**config.mk**
```make
export PLATFORM = asap7
export DESIGN_NAME = iob_eth_mem_bridge
export DESIGN_NICKNAME = d
export VERILOG_FILES = /design/src/rtl/iob_eth_mem_bridge.sv
export SDC_FILE = /design/constraint.sdc
export NUM_CORES = 1
export LEC_CHECK = 0
export BUFFER_PORTS_ARGS = -buffer_cell BUFx4_ASAP7_75t_R
export CAP_MARGIN = 25
export CELL_PAD_IN_SITES_DETAIL_PLACEMENT = 1
export CELL_PAD_IN_SITES_GLOBAL_PLACEMENT = 2
export CORE_MARGIN = 3
export CORE_UTILIZATION = 29
export CORNER = TC
export CTS_BUF_LIST = BUFx4_ASAP7_75t_R BUFx8_ASAP7_75t_R
export DETAILED_ROUTE_END_ITERATION = 7
export PLACE_DENSITY_LB_ADDON = 0.08
export SKIP_CTS_REPAIR_TIMING = 1
export SYNTH_ARGS = -nofsm -noshare
export SYNTH_HDL_FRONTEND = slang
export SYNTH_SLANG_ARGS = --single-unit
export TNS_END_PERCENT = 50
```
**constraint.sdc**
```tcl
# times in ps, capacitances in fF
create_clock -name clk -period 300 [get_ports clk]
set_input_delay 45 -clock clk [delete_from_list [all_inputs] [get_ports clk]]
set_output_delay 45 -clock clk [all_outputs]
set_load 10 [all_outputs]
```
**src/rtl/iob_eth_mem_bridge.sv**
```systemverilog
// -----------------------------------------------------------------------------
// iob_eth_mem_bridge
//
// Bridges the Ethernet core's IOb master port onto the system memory bus.
// The Ethernet DMA sees a 2^WINDOW_W byte window. Each in-window request is
// relocated to cfg_base + offset (modulo 2^ADDR_W) and issued downstream.
// Out-of-window requests are refused locally: they complete with zero read
// data and raise the sticky error flag. Only one transaction is in flight at
// a time.
//
// Optional feature: define ETH_MEM_TIMEOUT_EN to compile in a watchdog that
// aborts a downstream access that is not acknowledged within TIMEOUT cycles.
//
// Ports
//   clk        : clock
//   rst        : synchronous reset, active low
//   cfg_base   : relocation base address (sampled only when a request is taken)
//   s_*        : IOb slave side (from Ethernet core)
//                s_valid/s_addr/s_wdata/s_wstrb in, s_rdata/s_ready out
//   m_*        : IOb master side (to system memory)
//                m_valid/m_addr/m_wdata/m_wstrb out, m_rdata/m_ready in
//   err_o      : sticky error flag
//   err_cnt_o  : saturating count of refused or aborted accesses
//   err_clr    : clears err_o and err_cnt_o
// -----------------------------------------------------------------------------
module iob_eth_mem_bridge #(
    parameter int DATA_W   = 32,
    parameter int ADDR_W   = 24,
    parameter int WINDOW_W = 16,
    parameter int TIMEOUT  = 1024
) (
    input  logic                  clk,
    input  logic                  rst,
    input  logic [ADDR_W-1:0]     cfg_base,
    // upstream IOb slave
    input  logic                  s_valid,
    input  logic [31:0]           s_addr,
    input  logic [DATA_W-1:0]     s_wdata,
    input  logic [DATA_W/8-1:0]   s_wstrb,
    output logic [DATA_W-1:0]     s_rdata,
    output logic                  s_ready,
    // downstream IOb master
    output logic                  m_valid,
    output logic [ADDR_W-1:0]     m_addr,
    output logic [DATA_W-1:0]     m_wdata,
    output logic [DATA_W/8-1:0]   m_wstrb,
    input  logic [DATA_W-1:0]     m_rdata,
    input  logic                  m_ready,
    // error reporting
    output logic                  err_o,
    output logic [7:0]            err_cnt_o,
    input  logic                  err_clr
);

    localparam int STRB_W = DATA_W / 8;

    typedef enum logic [1:0] {
        IDLE  = 2'd0,
        ISSUE = 2'd1,
        DONE  = 2'd2
    } state_t;

    state_t              state_q, state_d;
    logic [ADDR_W-1:0]   m_addr_q, m_addr_d;
    logic [DATA_W-1:0]   m_wdata_q, m_wdata_d;
    logic [STRB_W-1:0]   m_wstrb_q, m_wstrb_d;
    logic [DATA_W-1:0]   s_rdata_q, s_rdata_d;
    logic                err_q, err_d;
    logic [7:0]          err_cnt_q, err_cnt_d;
    logic                err_event;

    logic                in_window;
    logic [ADDR_W-1:0]   offset_ext;

    assign in_window  = (s_addr[31:WINDOW_W] == '0);
    assign offset_ext = ADDR_W'(s_addr[WINDOW_W-1:0]);

`ifdef ETH_MEM_TIMEOUT_EN
    localparam int TMO_W = $clog2(TIMEOUT + 1);
    logic [TMO_W-1:0]    tmo_cnt_q, tmo_cnt_d;
`else
    // Keeps the parameter referenced when the watchdog is compiled out.
    logic unused_timeout;
    assign unused_timeout = (TIMEOUT != 0);
`endif

    // ------------------------------------------------------------------
    // Next-state / datapath
    // ------------------------------------------------------------------
    always_comb begin
        state_d   = state_q;
        m_addr_d  = m_addr_q;
        m_wdata_d = m_wdata_q;
        m_wstrb_d = m_wstrb_q;
        s_rdata_d = s_rdata_q;
        err_event = 1'b0;
`ifdef ETH_MEM_TIMEOUT_EN
        tmo_cnt_d = tmo_cnt_q;
`endif

        unique case (state_q)
            IDLE: begin
                if (s_valid) begin
                    if (in_window) begin
                        m_addr_d  = cfg_base + offset_ext;
                        m_wdata_d = s_wdata;
                        m_wstrb_d = s_wstrb;
`ifdef ETH_MEM_TIMEOUT_EN
                        tmo_cnt_d = '0;
`endif
                        state_d   = ISSUE;
                    end else begin
                        // Refused locally: nothing goes downstream.
                        s_rdata_d = '0;
                        err_event = 1'b1;
                        state_d   = DONE;
                    end
                end
            end

            ISSUE: begin
                if (m_ready) begin
                    // A zero strobe marks a read; writes return zero data.
                    s_rdata_d = (m_wstrb_q == '0) ? m_rdata : '0;
                    state_d   = DONE;
                end
`ifdef ETH_MEM_TIMEOUT_EN
                // This cycle's increment would reach TIMEOUT: abort. An
                // acknowledge in the same cycle wins (handled above).
                else if (tmo_cnt_q == TMO_W'(TIMEOUT - 1)) begin
                    s_rdata_d = '0;
                    err_event = 1'b1;
                    state_d   = DONE;
                end else begin
                    tmo_cnt_d = tmo_cnt_q + 1'b1;
                end
`endif
            end

            DONE: begin
                state_d = IDLE;
            end

            default: begin
                state_d = IDLE;
            end
        endcase

        // Error bookkeeping: a new error beats a simultaneous clear.
        err_d     = err_q;
        err_cnt_d = err_cnt_q;
        if (err_clr) begin
            err_d     = err_event;
            err_cnt_d = err_event ? 8'd1 : 8'd0;
        end else if (err_event) begin
            err_d     = 1'b1;
            err_cnt_d = (err_cnt_q == 8'hFF) ? err_cnt_q : err_cnt_q + 8'd1;
        end
    end

    // ------------------------------------------------------------------
    // State registers
    // ------------------------------------------------------------------
    always_ff @(posedge clk) begin
        if (!rst) begin
            state_q   <= IDLE;
            m_addr_q  <= '0;
            m_wdata_q <= '0;
            m_wstrb_q <= '0;
            s_rdata_q <= '0;
            err_q     <= 1'b0;
            err_cnt_q <= 8'd0;
`ifdef ETH_MEM_TIMEOUT_EN
            tmo_cnt_q <= '0;
`endif
        end else begin
            state_q   <= state_d;
            m_addr_q  <= m_addr_d;
            m_wdata_q <= m_wdata_d;
            m_wstrb_q <= m_wstrb_d;
            s_rdata_q <= s_rdata_d;
            err_q     <= err_d;
            err_cnt_q <= err_cnt_d;
`ifdef ETH_MEM_TIMEOUT_EN
            tmo_cnt_q <= tmo_cnt_d;
`endif
        end
    end

    // Handshake outputs follow the registered state directly.
    assign m_valid   = (state_q == ISSUE);
    assign s_ready   = (state_q == DONE);
    assign m_addr    = m_addr_q;
    assign m_wdata   = m_wdata_q;
    assign m_wstrb   = m_wstrb_q;
    assign s_rdata   = s_rdata_q;
    assign err_o     = err_q;
    assign err_cnt_o = err_cnt_q;

endmodule
```
==> metrics.txt, run 1 <==
status completed; cell count after synthesis 644; RSZ-0062 raised after global routing false; Die ar. 521 sq um; vias in the first global route 6884; GRT Overall Usage 6.56%; Yosys reg bits 103; Rel. slew slack 53.2%; Starting Density 29.7%; mapped cell area 82.0 sq um; Max Freq 3.45 GHz; ys async rst share 0%; ANT nets after route 0; Non-Filler Instances 1081; CTS tree done; Crit-path slowest cell DFFHQNx1; Critical R2R Capture m_addr[21]; routed via count 7155; TritonCTS Buffers 9; wire per inst 2.71 microns; PD cells 7150 nW/um^2; compound-gate portion of the synthesized area 27.3%; layout net count 1084; critical path's top delay family simple AND/OR/NAND/NOR gates; R2R Setup Slk 10 ps; main combinational cell family by area after synthesis compound AO/OA/AOI/OAI gates; Skew-Pair Late Insertion Delay 69 ps; # DRC 0; CTS Buffer Depth 2; Syn Nets 774; cell-by-cell trace of the critical path AND3x2 > INVx1 > OR3x2 > BUFx10 > NAND2x1 > OA211x2 > OA211x2; global placer's final weighted congestion 0.541; synth warn 1; CP most frequent cell OA211x2; height of the die 22.8 microns; simple-gate share of the synthesized area 19.6%; Slew @ Worst Pin 150 ps; Final Hold Viols 0; post-synthesis adder-cell area fraction 1.37%; Core Rows 61; CP Class reg -> reg; clock sink count 103; crit path time final 290 ps; hold path start m_rdata[24]; DP Area 113 sq um; slowest stage delay, CP 68 ps; fraction of layout cells with a size suffix above 1 58.9%; Max H-tree Level 3; number of diodes 0; TNS Setup 0 ps; Mapped Avg Cell Area 0.127 sq um; Post-synth top flop DFFHQNx1; VDD IR max 2.07 mV; Max Slew Vio Count 0; R2R cell count 7; Leak Pwr 128 nW; WP data arrival 346 ps; crit path buf inv count 2; Initial DRC Count 135; Via density 6.62; synth unique cells 35; clk slew on worst S/H paths 37 ps; DIE WIDTH 22.8 microns; dpl hpwl 2.48 mm; XOR/XNOR Fraction of Synth Area 5.47%; critical path startpoint category register; first-pass GRT wire length 4.25 mm; DP Cell Count 1029; post-route design area 118 sq um; hold path endpoint s_rdata[24]; Layout fillers 1764; critical path capture point type register; Final Skew 5.54 ps; Final Cycle Share 96.5%; drt total wl 2.93 mm; Layout area overhead 44.1%; largest net degree at the start of global routing 70; # setup viols final 0; setup slack at placement -50.8 ps; IO Port Bufs 231; HP Class in -> reg; Seq/Total Area, Yosys 36.6%; core area 277 sq um; Max Cap Viol 0; worst-path fanout max 32; Req. time, crit path 357 ps; CTS root buffer BUFx4; Worst Hold Path Cells 3; num ports 232; DR pass1 iterations 4; grt total ovfl 0; final worst slack 10.4 ps; FF-to-FF Start state_q[0]
power by group:
part	total, W	switching [W]	internal, W
clock	0.000246	0.000170	0.0000761
combinational	0.000195	0.0000827	0.000112
sequential	0.000404	0.000000628	0.000403
total	0.000845	0.000253	0.000592
metal layers:
metal / wire (microns) / part of all wire, % / global-route usage, % / vias up
M1: - / - / - / 2873
M2: 1060 / 36 / 12.2 / 3752
M3: 1240 / 42 / 12.0 / 394
M4: 382 / 13 / 4.84 / 136
M5: 248 / 8.5 / 3.40 / 0
M6: 0 / 0 / 0 / 0
M7: 0 / 0 / 0 / -
placed cells by master, fill, tap and decap left out, types with 13 or more instances in the layout:
cell,count
NAND2x1,17
OA21x2,19
AND3x1,18
DFFHQNx1,103
OR3x1,13
AND2x2,28
INVx1,114
XOR2x2,18
OR2x2,47
BUFx4,240
AO32x1,36
BUFx2,35
OA211x2,66
AND4x1,18
BUFx3,60
AO21x1,19
Yosys cell counts, types with 9 or more instances:
cell      instances  area (sq um)
AND2x2           29          2.54
AND3x1           19          1.66
AND4x1           18          1.84
AO21x1           19          1.66
AO32x1           36          4.20
AOI211x1          9          1.57
BUFx2            31          2.26
DFFHQNx1        103          30.0
INVx1           114          4.99
NAND2x1          17          1.49
OA211x2          66          7.70
OA21x2           19          1.94
OR2x2            47          4.11
OR3x1            14          1.22
XNOR2x2          10          1.60
XOR2x2           18          2.89
metrics by stage:
| step | total power [W] | hold WS [ps] | util [%] |
|---|---|---|---|
| floorplan | 0.000524 | 49.2 | - |
| global placement | 0.000608 | 66.6 | 40.9 |
| detailed placement | 0.000610 | 67.2 | 40.9 |
| CTS | 0.000844 | -8.00 | 41.8 |
| global route | 0.000871 | 6.54 | 42.7 |
| finish | 0.000845 | 13.5 | 42.7 |
layout make-up:
class | instances | area, sq um | area share, %
clock inverters | 7 | 1.53 | 1.29
flip-flops and latches | 103 | 30.0 | 25.4
clock buffers | 9 | 0.919 | 0.777
well taps | 122 | 3.56 | 3.01
repair buffers | 337 | 33.0 | 27.9
multi-input cells | 389 | 44.2 | 37.4
inverters | 114 | 4.99 | 4.22
logic make-up after synthesis:
kind of cell | Yosys count
fa+ha+maj | 8
compound gates | 181
buf+inv | 152
flops | 103
xor+xnor | 28
simple gates | 172
flip-flops by register name, indices dropped and copies added, names as in the netlist:
register	cells
s_rdata	32
err_o	1
m_wstrb	4
m_addr	24
err_cnt_o	8
state_q	2
m_wdata	32
worst register-to-register path: cells and delay by family, from the launching register on:
family / cells / stage delay, ps
compound gates: 2 / 53
buf+inv: 2 / 51
flops: 1 / 68
simple gates: 3 / 106
worst max-delay path by stage:
stage               startpoint         end  slack [ps]  depth (start not counted)
floorplan            s_addr[0]  m_addr[22]          -5                          9
global placement     s_addr[0]  m_addr[18]         -46                          9
detailed placement   s_addr[0]  m_addr[14]         -51                          9
CTS                 state_q[0]  m_addr[23]           5                          7
global route        state_q[0]  m_addr[21]           2                          7
finish              state_q[0]  m_addr[21]          10                          7
No activity file was read; power rests on OpenSTA's default activity.
==> run 2, diff against run 1 <==
GPL_TIMING_DRIVEN = 0   (was unset)
SLEW_MARGIN = 20   (was unset)
==> metrics.txt, run 2 (same netlist as run 1, synthesis figures left out) <==
# setup viols final 0 (unchanged); Slew @ Worst Pin 90.7 ps (was 150 ps); drt total wl 3.02 mm (was 2.93 mm); clk slew on worst S/H paths 37 ps (about the same); crit path time final 290 ps (about the same); area of the multi-input gates 44.1 sq um (was 44.2 sq um); ANT nets after route 0 (unchanged); height of the die 22.8 microns (unchanged); fraction of layout cells with a size suffix above 1 57.4% (was 58.9%); num ports 232 (unchanged); Initial DRC Count 101 (was 135); number of diodes 0 (unchanged); worst-path fanout max 7 (was 32); wire per inst 2.87 microns (was 2.71 microns); grt total ovfl 0 (unchanged); PD cells 7250 nW/um^2 (was 7150 nW/um^2); RSZ-0062 raised after global routing true (was false); Final Hold Viols 0 (unchanged); Via density 6.72 (was 6.62); cell-by-cell trace of the critical path OR5x1 > OR4x1 > OA211x2 > AND3x1 > XNOR2x2 > AND2x2 (was AND3x2 > INVx1 > OR3x2 > BUFx10 > NAND2x1 > OA211x2 > OA211x2); DIE WIDTH 22.8 microns (unchanged); core area 277 sq um (unchanged); layout net count 1054 (was 1084); Max Slew Vio Count 0 (unchanged); Layout area overhead 39.8% (was 44.1%); Die ar. 521 sq um (unchanged); Crit-path slowest cell DFFHQNx1 (unchanged); Core Rows 61 (unchanged); final core occ 41.5% (was 42.7%); Skew-Pair Late Insertion Delay 70 ps (was 69 ps); largest net degree at the start of global routing 22 (was 70); Starting Density 29.7% (unchanged); DR pass1 iterations 4 (unchanged); DP Area 109 sq um (was 113 sq um); Rel. slew slack 71.6% (was 53.2%); Leak Pwr 121 nW (was 128 nW); CTS Buffer Depth 2 (unchanged); slowest stage delay, CP 65 ps (was 68 ps); TritonCTS Buffers 9 (unchanged); Final Cycle Share 96.7% (was 96.5%); CTS tree done (unchanged); # DRC 0 (unchanged); status completed (unchanged); clock sink count 103 (unchanged); CP Class reg -> reg (unchanged); WP data arrival 354 ps (was 346 ps); sequential cell area 30.0 sq um (unchanged); routed via count 7058 (was 7155); critical path capture point type register (unchanged); commonest non-fill, non-tap cell in the layout BUFx4 (unchanged); most frequent cells in the layout 235 x BUFx4, 114 x INVx1, 103 x DFFHQNx1 (was 240 x BUFx4, 114 x INVx1, 103 x DFFHQNx1); GRT Overall Usage 6.66% (was 6.56%); vias in the first global route 6749 (was 6884); IO Port Bufs 226 (was 231); HP Class in -> reg (unchanged); Final Skew 5.02 ps (was 5.54 ps); CTS root buffer BUFx4 (unchanged); dpl hpwl 2.54 mm (was 2.48 mm); Max H-tree Level 3 (unchanged); post-route design area 115 sq um (was 118 sq um); Max Cap Viol 0 (unchanged); critical path startpoint category register (unchanged); global placer's final weighted congestion 0.538 (was 0.541); Max Freq 3.45 GHz (about the same); Layout fillers 1749 (was 1764); first-pass GRT wire length 4.29 mm (was 4.25 mm); VDD IR max 2.32 mV (was 2.07 mV); Req. time, crit path 364 ps (was 357 ps)
-- run 2: cell type report --
cell class / instances / share of cell area, %
Multi-Input combinational cell: 389 / 38.5
Sequential cell: 103 / 26.2
Timing Repair Buffer: 270 / 23.0
Inverter: 114 / 4.35
Tap cell: 122 / 3.10
Buffer: 37 / 2.53
Clock inverter: 7 / 1.49
Clock buffer: 9 / 0.801
-- run 2: per-layer routing --
layer	track usage (%)	routed length [microns]	vias to the layer above
M7	0	0	-
M2	12.6	1130	3757
M6	0	0	0
M3	12.3	1300	368
M5	3.49	234	0
M4	4.50	352	120
M1	-	-	2813
-- run 2: worst paths after layout --
kind / from / endpoint / slack [ps] / cells after the start
max: err_cnt_o[3] / err_cnt_o[4] / 10 / 6
min: m_ready / state_q[0] / 4 / 3
max reg2reg: err_cnt_o[3] / err_cnt_o[4] / 10 / 6
min reg2reg: m_addr[14] / m_addr[14] / 66 / 2
-- run 2: stage by stage --
stage	instances	hold slack (ps)	setup TNS (ps)	power (W)	setup WS [ps]
2_1_floorplan	644	49.2	-20.8	0.000524	-5.06
3_3_place_gp	992	66.6	-3410	0.000590	-51.1
3_5_place_dp	992	66.9	-3551	0.000592	-51.2
4_1_cts	1008	-8.17	-56.0	0.000831	-19.0
5_1_grt	1051	0.633	-1.47	0.000858	-0.828
6_report	1051	4.49	0	0.000831	9.90
-- run 2: critical path, delay by kind of cell (launching register included) --
family          cells  cell delay, ps
compound gates      1              49
xor+xnor            1              28
flops               1              65
simple gates        4             139
-- run 2: where the power goes --
part           internal, W  switching (W)  total, W  leakage (nW)
Clock            0.0000763       0.000174  0.000250          2.38
Combinational    0.0000979      0.0000793  0.000177          96.2
Sequential        0.000403    0.000000819  0.000404          22.5
Total             0.000578       0.000254  0.000831           121
==> run 3, diff against run 2 <==
CORE_ASPECT_RATIO = 0.6   (was unset)
CTS_CLUSTER_SIZE = 10   (was unset)
RECOVER_POWER = 50   (was unset)
==> metrics.txt, run 3 (same netlist as run 1, synthesis figures left out) <==
grt total ovfl 0 (unchanged); fraction of layout cells with a size suffix above 1 55.5% (was 57.4%); IO Port Bufs 226 (unchanged); Leak Pwr 112 nW (was 121 nW); WL M2 1.14 mm (was 1.13 mm); Initial DRC Count 148 (was 101); worst-path fanout max 8 (was 7); DR pass1 iterations 4 (unchanged); Final Hold Viols 0 (unchanged); largest net degree at the start of global routing 19 (was 22); # setup viols final 0 (unchanged); critical path capture point type register (unchanged); core area 275 sq um (was 277 sq um); Slew @ Worst Pin 95.8 ps (was 90.7 ps); routed via count 7102 (was 7058); slowest stage delay, CP 68 ps (was 65 ps); R2R cell count 6 (unchanged); global placer's final weighted congestion 0.543 (was 0.538); cell-by-cell trace of the critical path OR5x1 > OR4x1 > OA211x2 > AND3x1 > XNOR2x2 > AND2x2 (unchanged); Req. time, crit path 349 ps (was 364 ps); HP Class in -> reg (unchanged); first-pass GRT wire length 4.30 mm (was 4.29 mm); critical path startpoint category register (unchanged); CTS Buffer Depth 2 (unchanged); ANT nets after route 0 (unchanged); crit path time final 300 ps (was 290 ps); GRT Overall Usage 6.75% (was 6.66%); Core Rows 47 (was 61); Critical R2R Capture err_cnt_o[2] (was err_cnt_o[4]); Max Cap Viol 0 (unchanged); dpl hpwl 2.60 mm (was 2.54 mm); CP Class reg -> reg (unchanged); RSZ-0062 raised after global routing true (unchanged); layout net count 1014 (was 1054); most frequent cells in the layout 152 x BUFx4, 114 x INVx1, 103 x BUFx2, 103 x DFFHQNx1, 66 x OA211x2 (was 235 x BUFx4, 114 x INVx1, 103 x DFFHQNx1); number of diodes 0 (unchanged); PD cells 8030 nW/um^2 (was 7250 nW/um^2); drt total wl 3.04 mm (was 3.02 mm); wire per inst 3.09 microns (was 2.87 microns); M4 wire len 343 microns (was 352 microns); Layout area overhead 32.6% (was 39.8%); TritonCTS Buffers 9 (unchanged); clock sink count 103 (unchanged); CTS root buffer BUFx8 (was BUFx4); clk slew on worst S/H paths 23 ps (was 37 ps); hold path endpoint s_rdata[0] (was state_q[0]); Final Skew 4.17 ps (was 5.02 ps); commonest non-fill, non-tap cell in the layout BUFx4 (unchanged); Skew-Pair Late Insertion Delay 59 ps (was 70 ps); status completed (unchanged); Max H-tree Level 3 (unchanged); Max Freq 3.34 GHz (was 3.45 GHz); M3 WL post-DR 1.21 mm (was 1.30 mm); VDD IR max 3.50 mV (was 2.32 mV); Crit-path slowest cell DFFHQNx1 (unchanged); Worst Hold Path Cells 2 (was 3); final core occ 39.6% (was 41.5%); Starting Density 29.9% (was 29.7%); CTS tree done (unchanged); hold path start m_rdata[0] (was m_ready); WHS 10.1 ps (was 4.49 ps); # DRC 0 (unchanged); WP data arrival 349 ps (was 354 ps); Rel. slew slack 70.1% (was 71.6%); Final Cycle Share 99.8% (was 96.7%); vias in the first global route 6875 (was 6749); FF-to-FF Start err_cnt_o[1] (was err_cnt_o[3]); R2R Setup Slk 0.5 ps (was 10 ps); num ports 232 (unchanged); DIE WIDTH 27.7 microns (was 22.8 microns); Max Slew Vio Count 0 (unchanged); Via density 7.22 (was 6.72); height of the die 19.0 microns (was 22.8 microns); Die ar. 527 sq um (was 521 sq um)
[run 3: area by class of cell]
| class | instances | area [sq um] |
|---|---|---|
| fill | 1689 | 166 |
| buffer | 37 | 2.90 |
| clock inverter | 5 | 0.773 |
| multi-input combinational | 389 | 44.1 |
| sequential | 103 | 30.0 |
| tap | 94 | 2.74 |
| timing repair buffer | 230 | 21.3 |
| inverter | 114 | 4.99 |
| clock buffer | 11 | 1.92 |
[run 3: worst max path at each step]
stage / endpoint / startpoint / depth (start not counted)
finish: err_cnt_o[2] / err_cnt_o[1] / 6
global route: err_cnt_o[2] / err_cnt_o[1] / 6
CTS: err_cnt_o[5] / err_cnt_o[1] / 7
detailed placement: m_addr[18] / s_addr[0] / 10
global placement: m_addr[18] / s_addr[0] / 10
floorplan: m_addr[22] / s_addr[0] / 9
[run 3: worst max-delay path: cells and delay by family (launching register included)]
kind	cells	cell delay [ps]
simple gates	4	140
flops	1	68
compound gates	1	51
xor+xnor	1	28
[run 3: power breakdown]
part	switching, W	leakage (nW)	internal, W
Combinational	0.0000778	85.6	0.0000914
Clock	0.000161	3.42	0.000138
Sequential	0.000000975	22.5	0.000405
Total	0.000240	112	0.000634
[run 3: stage by stage]
step	TNS, ps	total power, W	std cells	cell area (sq um)	worst slack, ps
after floorplan	-20.8	0.000524	644	82.1	-5.06
after global placement	-4091	0.000591	964	108	-54.6
after detailed placement	-4295	0.000592	964	108	-55.2
after CTS	-49.0	0.000882	980	111	-16.8
after global routing	-21.5	0.000900	983	109	-7.38
final	0	0.000874	983	109	0.468
[run 3: layer usage]
metal / share of wire, % / track usage [%]
M2: 38 / 13.4
M3: 40 / 11.4
M4: 11 / 4.24
M5: 11 / 4.48
M6: 0 / 0
M7: 0 / 0
